<file path="src/rtl/mem_access_unit_if.sv">
// Avalon-style memory port between the access unit (master) and system RAM (slave).
interface mem_access_unit_if;
  logic [31:0] address;
  logic        read;
  logic        write;
  logic [3:0]  byteenable;
  logic [31:0] writedata;
  logic [31:0] readdata;
  logic        waitrequest;

  modport master (
    output address, read, write, byteenable, writedata,
    input  readdata, waitrequest
  );

  modport slave (
    input  address, read, write, byteenable, writedata,
    output readdata, waitrequest
  );
endinterface

</file>
<file path="src/rtl/mem_access_unit.sv">
// Load/store unit: turns one byte/half/word request into a single Avalon
// transaction, extends load data and flags misalignment, illegal ops and timeouts.
module mem_access_unit #(
  parameter logic [15:0] TIMEOUT_CYCLES = 16'd255
) (
  input  logic        clk,
  input  logic        reset,
  input  logic        start,
  input  logic [3:0]  op,
  input  logic [31:0] addr,
  input  logic [31:0] store_data,
  output logic        busy,
  output logic        done,
  output logic        err,
  output logic [31:0] load_data,
  mem_access_unit_if.master bus
);

  typedef enum logic [1:0] {S_IDLE, S_ACCESS, S_FAULT} state_t;

  state_t      state_q, state_d;
  logic [2:0]  op_q, op_d;
  logic [1:0]  lo_q, lo_d;
  logic [31:0] address_q, address_d;
  logic [31:0] wdata_q, wdata_d;
  logic [3:0]  be_q, be_d;
  logic        read_q, read_d;
  logic        write_q, write_d;
  logic        done_q, done_d;
  logic        err_q, err_d;
  logic [31:0] load_q, load_d;
  logic [15:0] cnt_q, cnt_d;

  function automatic logic op_legal(input logic [3:0] o);
    case (o)
      4'd0, 4'd1, 4'd2, 4'd4, 4'd5, 4'd8, 4'd9, 4'd10: op_legal = 1'b1;
      default:                                         op_legal = 1'b0;
    endcase
  endfunction

  function automatic logic misaligned(input logic [1:0] size, input logic [1:0] lo);
    case (size)
      2'b01:   misaligned = lo[0];
      2'b10:   misaligned = (lo != 2'b00);
      default: misaligned = 1'b0;
    endcase
  endfunction

  function automatic logic [3:0] lane_enables(input logic [1:0] size, input logic [1:0] lo);
    case (size)
      2'b00:   lane_enables = 4'b0001 << lo;
      2'b01:   lane_enables = lo[1] ? 4'b1100 : 4'b0011;
      default: lane_enables = 4'b1111;
    endcase
  endfunction

  function automatic logic [31:0] replicate(input logic [1:0] size, input logic [31:0] d);
    case (size)
      2'b00:   replicate = {4{d[7:0]}};
      2'b01:   replicate = {2{d[15:0]}};
      default: replicate = d;
    endcase
  endfunction

  // op bit 2 selects zero extension; bits 1:0 give the access size
  function automatic logic [31:0] extend(input logic [2:0] o, input logic [1:0] lo,
                                         input logic [31:0] rd);
    logic [7:0]  b;
    logic [15:0] h;
    case (lo)
      2'd0:    b = rd[7:0];
      2'd1:    b = rd[15:8];
      2'd2:    b = rd[23:16];
      default: b = rd[31:24];
    endcase
    h = lo[1] ? rd[31:16] : rd[15:0];
    case (o[1:0])
      2'b00:   extend = o[2] ? {24'd0, b} : {{24{b[7]}}, b};
      2'b01:   extend = o[2] ? {16'd0, h} : {{16{h[15]}}, h};
      default: extend = rd;
    endcase
  endfunction

  // State and registered outputs
  always_ff @(posedge clk or posedge reset) begin
    if (reset) begin
      state_q   <= S_IDLE;
      op_q      <= 3'd0;
      lo_q      <= 2'd0;
      address_q <= 32'd0;
      wdata_q   <= 32'd0;
      be_q      <= 4'd0;
      read_q    <= 1'b0;
      write_q   <= 1'b0;
      done_q    <= 1'b0;
      err_q     <= 1'b0;
      load_q    <= 32'd0;
      cnt_q     <= 16'd0;
    end else begin
      state_q   <= state_d;
      op_q      <= op_d;
      lo_q      <= lo_d;
      address_q <= address_d;
      wdata_q   <= wdata_d;
      be_q      <= be_d;
      read_q    <= read_d;
      write_q   <= write_d;
      done_q    <= done_d;
      err_q     <= err_d;
      load_q    <= load_d;
      cnt_q     <= cnt_d;
    end
  end

  // Next-state and bus field derivation
  always_comb begin
    state_d   = state_q;
    op_d      = op_q;
    lo_d      = lo_q;
    address_d = address_q;
    wdata_d   = wdata_q;
    be_d      = be_q;
    read_d    = read_q;
    write_d   = write_q;
    done_d    = 1'b0;
    err_d     = 1'b0;
    load_d    = load_q;
    cnt_d     = cnt_q;
    case (state_q)
      S_IDLE: begin
        if (start) begin
          if (op_legal(op) && !misaligned(op[1:0], addr[1:0])) begin
            state_d   = S_ACCESS;
            op_d      = op[2:0];
            lo_d      = addr[1:0];
            address_d = {addr[31:2], 2'b00};
            be_d      = lane_enables(op[1:0], addr[1:0]);
            wdata_d   = replicate(op[1:0], store_data);
            read_d    = ~op[3];
            write_d   = op[3];
            cnt_d     = 16'd0;
          end else begin
            // done is raised while FAULT is held so it lands one cycle after start
            state_d = S_FAULT;
            done_d  = 1'b1;
            err_d   = 1'b1;
          end
        end else begin
          state_d = S_IDLE;
        end
      end
      S_ACCESS: begin
        if (!bus.waitrequest) begin
          if (read_q) begin
            load_d = extend(op_q, lo_q, bus.readdata);
          end else begin
            load_d = load_q;
          end
          read_d  = 1'b0;
          write_d = 1'b0;
          done_d  = 1'b1;
          state_d = S_IDLE;
        end else begin
          cnt_d = cnt_q + 16'd1;
          if ((TIMEOUT_CYCLES != 16'd0) && (cnt_d == TIMEOUT_CYCLES)) begin
            read_d  = 1'b0;
            write_d = 1'b0;
            done_d  = 1'b1;
            err_d   = 1'b1;
            state_d = S_IDLE;
          end else begin
            state_d = S_ACCESS;
          end
        end
      end
      S_FAULT: begin
        state_d = S_IDLE;
      end
      default: begin
        state_d = S_IDLE;
        read_d  = 1'b0;
        write_d = 1'b0;
      end
    endcase
  end

  assign busy            = (state_q != S_IDLE);
  assign done            = done_q;
  assign err             = err_q;
  assign load_data       = load_q;
  assign bus.address     = address_q;
  assign bus.read        = read_q;
  assign bus.write       = write_q;
  assign bus.byteenable  = be_q;
  assign bus.writedata   = wdata_q;

endmodule

</file>
<file path="src/flat_wrapper.sv">
// flat-port wrapper written by rule: the top's interface ports become plain ports
module mem_access_unit_flat 
#(
  parameter logic [15:0] TIMEOUT_CYCLES = 16'd255
)
  (clk, reset, start, op, addr, store_data, busy, done, err, load_data, bus_address, bus_read, bus_write, bus_byteenable, bus_writedata, bus_readdata, bus_waitrequest);
  mem_access_unit_if bus_i ();
  input  logic clk;
  input  logic reset;
  input  logic start;
  input  logic [3:0] op;
  input  logic [31:0] addr;
  input  logic [31:0] store_data;
  output logic busy;
  output logic done;
  output logic err;
  output logic [31:0] load_data;
  output wire logic [$bits(bus_i.address)-1:0] bus_address;
  output wire logic [$bits(bus_i.read)-1:0] bus_read;
  output wire logic [$bits(bus_i.write)-1:0] bus_write;
  output wire logic [$bits(bus_i.byteenable)-1:0] bus_byteenable;
  output wire logic [$bits(bus_i.writedata)-1:0] bus_writedata;
  input wire logic [$bits(bus_i.readdata)-1:0] bus_readdata;
  input wire logic [$bits(bus_i.waitrequest)-1:0] bus_waitrequest;
  assign bus_address = bus_i.address;
  assign bus_read = bus_i.read;
  assign bus_write = bus_i.write;
  assign bus_byteenable = bus_i.byteenable;
  assign bus_writedata = bus_i.writedata;
  assign bus_i.readdata = bus_readdata;
  assign bus_i.waitrequest = bus_waitrequest;
  mem_access_unit #(.TIMEOUT_CYCLES(TIMEOUT_CYCLES)) u_core (.clk(clk), .reset(reset), .start(start), .op(op), .addr(addr), .store_data(store_data), .busy(busy), .done(done), .err(err), .load_data(load_data), .bus(bus_i));
endmodule
</file>
<file path="config.mk">
export PLATFORM = ihp-sg13g2
export DESIGN_NAME = mem_access_unit_flat
export DESIGN_NICKNAME = d
export VERILOG_FILES = /design/src/rtl/mem_access_unit_if.sv /design/src/rtl/mem_access_unit.sv /design/src/flat_wrapper.sv
export SDC_FILE = /design/constraint.sdc
export NUM_CORES = 1
export LEC_CHECK = 0
export BUFFER_PORTS_ARGS = -buffer_cell sg13g2_buf_4
export CORE_AREA = 18 18 197 200
export CTS_CLUSTER_DIAMETER = 150
export DETAILED_ROUTE_END_ITERATION = 16
export DIE_AREA = 0 0 215 218
export SYNTH_ARGS = -nofsm -noshare
export SYNTH_HDL_FRONTEND = slang
export SYNTH_SLANG_ARGS = --single-unit
</file>
<file path="constraint.sdc">
create_clock -name clk -period 4.4 [get_ports clk]
set_clock_uncertainty 0.2 [all_clocks]
set_input_delay 0.44 -clock clk [delete_from_list [all_inputs] [get_ports clk]]
set_output_delay 0.44 -clock clk [all_outputs]
set_load 0.05 [all_outputs]
</file>
# Yosys cells after proc, flatten, opt, wreduce, memory -nomap -nowiden
# Memory sizes are Yosys's and may differ from the RTL's.
# Index checks and enable logic that the tools add are counted.
# classes
muxes	37
shift	1
n_eq_ne	12
add_sub_neg	1
n_reduce_logical	13
n_bitwise	3
# op_table
op	n
one-hot mux 32 bit (2 select lines)	2
2-to-1 mux 16 bit	4
2-to-1 mux 32 bit	2
one-hot mux 16 bit (2 select lines)	1
one-hot mux 8 bit (3 select lines)	1
adder 16 x 1 -> 16 bit, second input constant	1
equality test 16 x 8 -> 1 bit, second input constant	1
2-to-1 mux 1 bit	16
equality test 2 x 1 -> 1 bit, second input constant	4
zero test 2 bit	4
one-hot mux 4 bit (2 select lines)	1
AND reduction 4 bit	2
equality test 2 bit, second input constant	3
2-to-1 mux 2 bit	3
one-hot mux 1 bit (2 select lines)	3
one-hot mux 1 bit (3 select lines)	2
AND reduction 3 bit	2
nonzero test 2 bit	3
2-to-1 mux 4 bit	1
!= test 2 bit, second input constant	2
one-hot mux 2 bit (2 select lines)	1
<< shifter 1 x 2 -> 4 bit, first input constant	1
!= test 3 x 2 -> 1 bit, second input constant	1
inverter 1 bit	3
3 further kinds	3
# word_totals
inputBits	104
reg_bits	125
mem_count	1
romBits	16
# memory_table
name	words	word_bits	read_ports	rd_clocked_by_memory_dff	wr	line	source
(no name shown)	16	1	1	0	0	mem_access_unit.sv:35	case (o)

# Depth between registers and ports, before layout
# Gate-level depths: netlist of the first run.
# depth
word_depth	9
mapped_depth	8
depth_no_buf	5

# Least setup slack after synthesis of the first run
# No wires, ideal clock.
# synth_path
path_kind	input port to flip-flop
start	in op[0]
end	reg u_core.lo_q[0]
path_stages	6
t_required_ns	4.078
slack_ns	2.816
n_path_buf	2
arrival_ns	1.262
cell_sequence	nor4_1 -> a21o_1 -> and2_1 -> buf_1 -> buf_1 -> mux2_1
# synth_via
elab_chain_len	7
elab_cells_between_ends	11
classes_between	eq/ne: 2; mux: 5; reduce/logical: 3; memory: 1
# synth_lines
item	line	source
start: declaration	flat_wrapper.sv:11	input logic [3:0] op;
branches (longest 5 deep; another with memory read (16 x 1 bit))	-	
logical AND 1 bit (*)	mem_access_unit.sv:132	if (op_legal(op) && !misaligned(op[1:0], addr[1:0])) begin
AND reduction 3 bit (no line) (*)	-	
end signal: assignment	mem_access_unit.sv:102	lo_q <= lo_d;
end: declaration	mem_access_unit.sv:23	logic [1:0] lo_q, lo_d;
# Mark *: on every way between the ends. The select of a mux whose other input is x is not followed.
# A chain may end at the register's enable or synchronous reset.

# Worst setup path in the final report of the first run
# layout_path
start	reg u_core.state_q[1]
end	reg u_core.address_q[17], in the netlist u_core.bus.address[17]
# layout_via
elab_chain_len	2
# layout_lines
item	line	source
start: declaration	mem_access_unit.sv:21	state_t state_q, state_d;
start signal: assignment	mem_access_unit.sv:100	state_q <= state_d;
zero test 2 bit	mem_access_unit.sv:129	case (state_q)
AND reduction 3 bit (no line)	-	
end signal: assignment	mem_access_unit.sv:103	address_q <= address_d;
end: declaration	mem_access_unit.sv:24	logic [31:0] address_q, address_d;
# No other way between the ends.

==> out/results.ini, run 1 <==
[status]
status=finished, violations left
failed_checks=max-fanout violations

[yosys]
yosys.cell_types.count=35
synth_xor_area_frac=0.00658
synth-compound-area-share=0.139
netlist_instances=607
synth_comb_area_leader=simple AND/OR/NAND/NOR gates
synth.area.top_cells=dfrbpq_1 (56%), mux2_1 (8.6%), o21ai_1 (4.7%)
synth_top_area_share=0.555
yosysWarnings=1
ys_ff_latch=125
synthSimpleGateAreaFrac=0.155
avgSynthCellArea_um2=18.2
synth_mux_area_frac=0.0943
synth_area_mm2=0.0110
synth_area_leader_cell=dfrbpq_1
yosysSeqAreaShare=0.555

[clock_network]
clk_latency_ns=0.36
cts_sinks=125
htree_levels=5
cts_tree=built
ctsHoldBuffers=0
cts_buffers=49
cts_resized=0
clk_pin_slew_ns=0.03
root_buffer=buf_8
clock_path_buffers=3
post-cts-setup-buffers=0

[critical_path]
cp.required_ns=4.44
critical_path.endpoint_type=flop
rrSetupSlack_ns=2.64
cp-start-kind=flop
r2r_start=u_core.state_q[1]
crit_fanout=8
worstSetupPathType=reg -> reg
cpPeakStageDelay_ns=0.20
critPathTopFamily=simple AND/OR/NAND/NOR gates
crit_slowest_cell=dfrbpq_1
path_buf_inv=3
path_cells=nand2b_1 > nor2_1 > nand2_1 > buf_1 > buf_1 > buf_1 > mux2_1
critPathArrivalTime_ns=1.80
ff2ff_path_depth=7
r2r_end=u_core.bus.address[17]
crit_path_frequent_cell=buf_1

[hold_path]
whs_path_depth=3
hold_path_class=in -> reg
min_to=u_core.lo_q[1]
min_from=addr[1]

[cells_and_area]
layout_commonest_cell=buf_4
syn_to_final_growth_pct=41.3
nets=984
stdcell_count=881
drive_above_1_share=0.296
final_cell_mix=buf_4 (206), dfrbpq_1 (125), nand2_1 (68)
n_antenna_cell=0

[power]
sw_frac_of_total=0.277
pwr-share-seq=0.426
p_leak_nw=1150
p_int_mw=3.56
powerDensity_mw_per_mm2=317
power_mw=4.93
peakVddDrop_mv=3.80
p_sw_mw=1.37
combPwrFrac=0.269
p_clk_frac=0.306

[detailed_routing]
drc=0
wl_um=26800
drtIter0Drc=287
via_per_inst=5.95
wl_metal3_um=13000
metal4_length_um=696
dr.pass1.iters=4
wl_metal2_um=13100
via_count=5244
ant_nets=0
wl_per_cell_um=30.4

[die]
die-area_mm2=0.0469
die_w_um=215
coreArea_mm2=0.0317
n_tap_cell=0
ios=209
rows=47
start_util=0.348
die-height_um=218

[global_route]
grt_pass1_wl_um=40300
grtUsageTotal=0.0759
grt.overflow.total=0
grt_pass1_vias=5669
grt_max_degree=17
antenna_found_initial=0

[sta]
timing.fmax_ghz=0.569
finalCriticalPeriod_ns=1.76
worst_pin_slew_ns=0.344
final-setup-viol-count=0
rsz0062_at_grt=no
timing.final.max_slew_violations=0
tns_ns=0
fin_crit_sh=0.399
hold_slack_ns=0.0607
hold_viol=0
slew_headroom=0.863
drv_fanout=1

[placement]
dp_cells=829
place.gp.congestion=0.562
hpwlAfterDp_um=21500
io_buffer_count=206

[flow_run]
maxCapViolCount=0

## through the flow
| stage | area, µm² | util | setup slack (ns) |
|---|---|---|---|
| global route | 15600 | 0.491 | 2.48 |
| finish | 15600 | 0.491 | 2.64 |
| detailed placement | 14100 | 0.443 | 2.37 |
| floorplan | 11000 | - | 1.41 |
| global placement | 14100 | 0.443 | 2.37 |
| CTS | 15600 | 0.491 | 2.64 |
## power by group through the flow
stage                     Sequential, mW  Combinational, mW  Clock (mW)
after floorplan                     2.55              0.370           0
after global placement              2.11               1.33           0
after detailed placement            2.11               1.33           0
after CTS                           2.11               1.34        1.52
after global routing                2.13               1.40        1.58
final                               2.10               1.33        1.51
## Yosys cell counts
cell type,count
nand3_1,48
mux2_1,52
and3_1,2
or2_1,4
buf_1,39
nand3b_1,1
nor2_1,17
or3_1,1
dfrbpq_1,125
a21oi_2,2
xnor2_1,1
xor2_1,4
nor2b_1,27
a21oi_1,50
a221oi_1,1
mux2_2,1
nand2b_1,13
nor4_2,2
buf_16,1
and4_2,1
nor4_1,2
buf_8,1
o21ai_1,57
nor3_1,4
buf_2,11
nand2_1,68
and4_1,1
nand4_1,3
or4_1,1
mux4_1,2
a22oi_1,28
inv_1,16
a21o_1,17
and2_1,3
tielo,1
## state kept, by name, summed over array words and instances, names as in the netlist
signal                 flops
u_core.bus.writedata      32
u_core.load_data          32
u_core.bus.address        30
u_core.cnt_q              16
u_core.bus.byteenable      4
u_core.op_q                3
u_core.lo_q                2
u_core.state_q             2
u_core.bus.read            1
u_core.bus.write           1
u_core.done                1
u_core.err                 1
## cell type report
type                    count  area (µm²)
repair buffers            273        3480
tie cells                   2        14.5
flip-flops and latches    125        6120
inverters                  16        87.1
fillers                  1793       16100
clock buffers              49        1500
clock inverters             3        16.3
multi-input cells         413        4360
## logic make-up after synthesis
kind of cell | Yosys count
and+or+nand+nor | 198
DFF | 125
AOI/OAI and AO/OA | 155
xor gates and xnor gates | 5
buffers and inverters | 68
other | 1
muxes | 55
## how the worst max path moves through the flow
stage,start,depth (start not counted),endpoint,slack (ns)
global placement,op[0],8,u_core.bus.address[11],2.37
floorplan,reset,1,u_core.bus.address[10],1.41
global route,u_core.state_q[1],7,u_core.bus.address[17],2.48
finish,u_core.state_q[1],7,u_core.bus.address[17],2.64
CTS,u_core.state_q[1],7,u_core.bus.address[17],2.64
detailed placement,start,8,u_core.bus.address[17],2.37
## worst min-delay path, stage by stage
cell and delay (ns):
buf_4 0.07, nand2_1 0.04, o21ai_1 0.04
## metal layers
metal / GRT usage / share of wire / vias to the layer above
Metal5: 0 / 0 / -
Metal4: 0.00129 / 0.026 / 0
Metal3: 0.131 / 0.49 / 95
Metal2: 0.175 / 0.49 / 2384
Metal1: - / - / 2765
Power figures use the tool's default switching activity.
==> inputs of run 2 (changes only) <==
==> constraint.sdc (replaced) <==
create_clock -name clk -period 1.52 [get_ports clk]
set_clock_uncertainty 0.2 [all_clocks]
set_input_delay 0.152 -clock clk [delete_from_list [all_inputs] [get_ports clk]]
set_output_delay 0.152 -clock clk [all_outputs]
set_load 0.05 [all_outputs]
==> run 2 against run 1 <==
Compared with the run above:
- the run still ends with max-fanout violations unresolved
- power grew to 2.9 times the previous value
- critical path depth down 1
- combinational power increased to 3.1 times the previous value
- first-iteration DRC count down 21%
- fmax increased by 23%
- flip-flop and latch count is the same
- clock power rose to 2.9 times the previous value
- cell area grew 13%
- routed wire length is 8.3% higher
- register-to-register slack worse by 2.5 ns
- global-route usage is 0.61 points higher
- critical endpoint is now u_core.load_data[18]
==> out/results.ini, run 2 (synthesized netlist as in run 1, its figures left out) <==
[power]
power_mw=14.5
powerDensity_mw_per_mm2=827
p_leak_nw=1070
peakVddDrop_mv=11.0

[cells_and_area]
layout_commonest_cell=buf_4
n_antenna_cell=0
stdcell_count=1012
drive_above_1_share=0.279
fillerInstances=1624
syn_to_final_growth_pct=59.0
final_area_mm2=0.0175
nets=1115
final_cell_mix=buf_4 (210), dfrbpq_1 (125), dlygate4sd3_1 (103)
post-route-util=0.553

[sta]
fin_crit_sh=0.939
slew_headroom=0.894
tns_ns=0
post-route-worst-setup-slack_ns=0.0927
hold_slack_ns=0.0807
worst_pin_slew_ns=0.267
drv_fanout=1
hold_viol=0
finalCriticalPeriod_ns=1.43
rsz0062_at_grt=no
timing.fmax_ghz=0.701
timing.final.max_slew_violations=0
final-setup-viol-count=0

[flow_run]
maxCapViolCount=0

[global_route]
antenna_found_initial=0
grtUsageTotal=0.0821
grt_pass1_wl_um=43800
grt_max_degree=17
grt.overflow.total=0
grt_pass1_vias=6188

[detailed_routing]
ant_nets=0
drtIter0Drc=227
wl_um=29000
via_count=5745
drc=0
via_per_inst=5.68
dr.pass1.iters=4
wl_per_cell_um=28.6

[placement]
place_area_mm2=0.0143
pre_cts_slack_ns=0.0166
place.gp.congestion=0.568
hpwlAfterDp_um=21600
dp_cells=857
io_buffer_count=206

[critical_path]
critical_path.endpoint_type=flop
critPathArrivalTime_ns=1.46
crit_slowest_cell=mux4_1
cpPeakStageDelay_ns=0.29
cp-start-kind=flop
cp.required_ns=1.55
worstSetupPathType=reg -> reg
crit_fanout=8
path_cells=mux4_1 > nand2b_1 > and2_1 > or4_1 > buf_1 > nand3_1

[status]
status=finished, violations left
failed_checks=max-fanout violations

[clock_network]
root_buffer=buf_8
clk_pin_slew_ns=0.02
clock_path_buffers=3
htree_levels=5
cts_buffers=49
post-cts-setup-buffers=0
cts_tree=built
cts_sinks=125
clk_latency_ns=0.37

[die]
die_w_um=215
die-height_um=218
die-area_mm2=0.0469
start_util=0.348
rows=47
coreArea_mm2=0.0317
n_tap_cell=0
ios=209

[hold_path]
hold_path_class=reg -> reg

## run 2: changes by cell type in the layout (fill, tap and decap cells not counted), sizes merged
cell / change
dlygate4sd3: +103
buf: +28
## run 2: report_power, final
group	switching [mW]	total, mW	internal (mW)
clock network	1.24	4.36	3.12
registers	0.385	6.07	5.68
logic	2.39	4.07	1.68
## run 2: per-layer routing
layer   wire length (µm)  global-route usage  vias to the layer above
Metal5                 0                   0                        -
Metal4               551             0.00194                        0
Metal3             13600               0.140                       83
Metal2             14800               0.191                     2620
Metal1                 -                   -                     3042
## run 2: timing repair
action | 4_1_cts | 5_1_grt
hold buffers | 103 | 0
gates resized for setup | 0 | 5
setup endpoints to repair | 0 | 53
hold endpoints to repair | 132 | 0
## run 2: final cells by class
| cell class | instances | area (µm²) | share of cell area |
|---|---|---|---|
| multi-input combinational | 413 | 4360 | 0.249 |
| clock inverter | 3 | 16.3 | 0.000932 |
| sequential | 125 | 6120 | 0.349 |
| inverter | 16 | 92.5 | 0.00528 |
| clock buffer | 49 | 1500 | 0.0858 |
| timing repair buffer | 404 | 5420 | 0.309 |
| tie | 2 | 14.5 | 0.000828 |
## run 2: critical path, delay by kind of cell, from the launching register on
kind	cells	cell delay [ns]
simple gates	4	0.38
mux	1	0.29
flops	1	0.24
buf+inv	1	0.17
## run 2: final timing paths
check | slack (ns) | cells after the start | end | start
setup reg to reg | 0.09 | 6 | u_core.load_data[18] | u_core.lo_q[1]
max in group asynchronous | 0.46 | 5 | u_core.load_data[26] | reset
hold reg to reg | 0.08 | 2 | u_core.bus.writedata[17] | u_core.bus.writedata[17]
hold / removal | 0.08 | 2 | u_core.bus.writedata[17] | u_core.bus.writedata[17]
min in group asynchronous | 0.22 | 3 | u_core.cnt_q[6] | reset
setup / recovery | 0.09 | 6 | u_core.load_data[18] | u_core.lo_q[1]
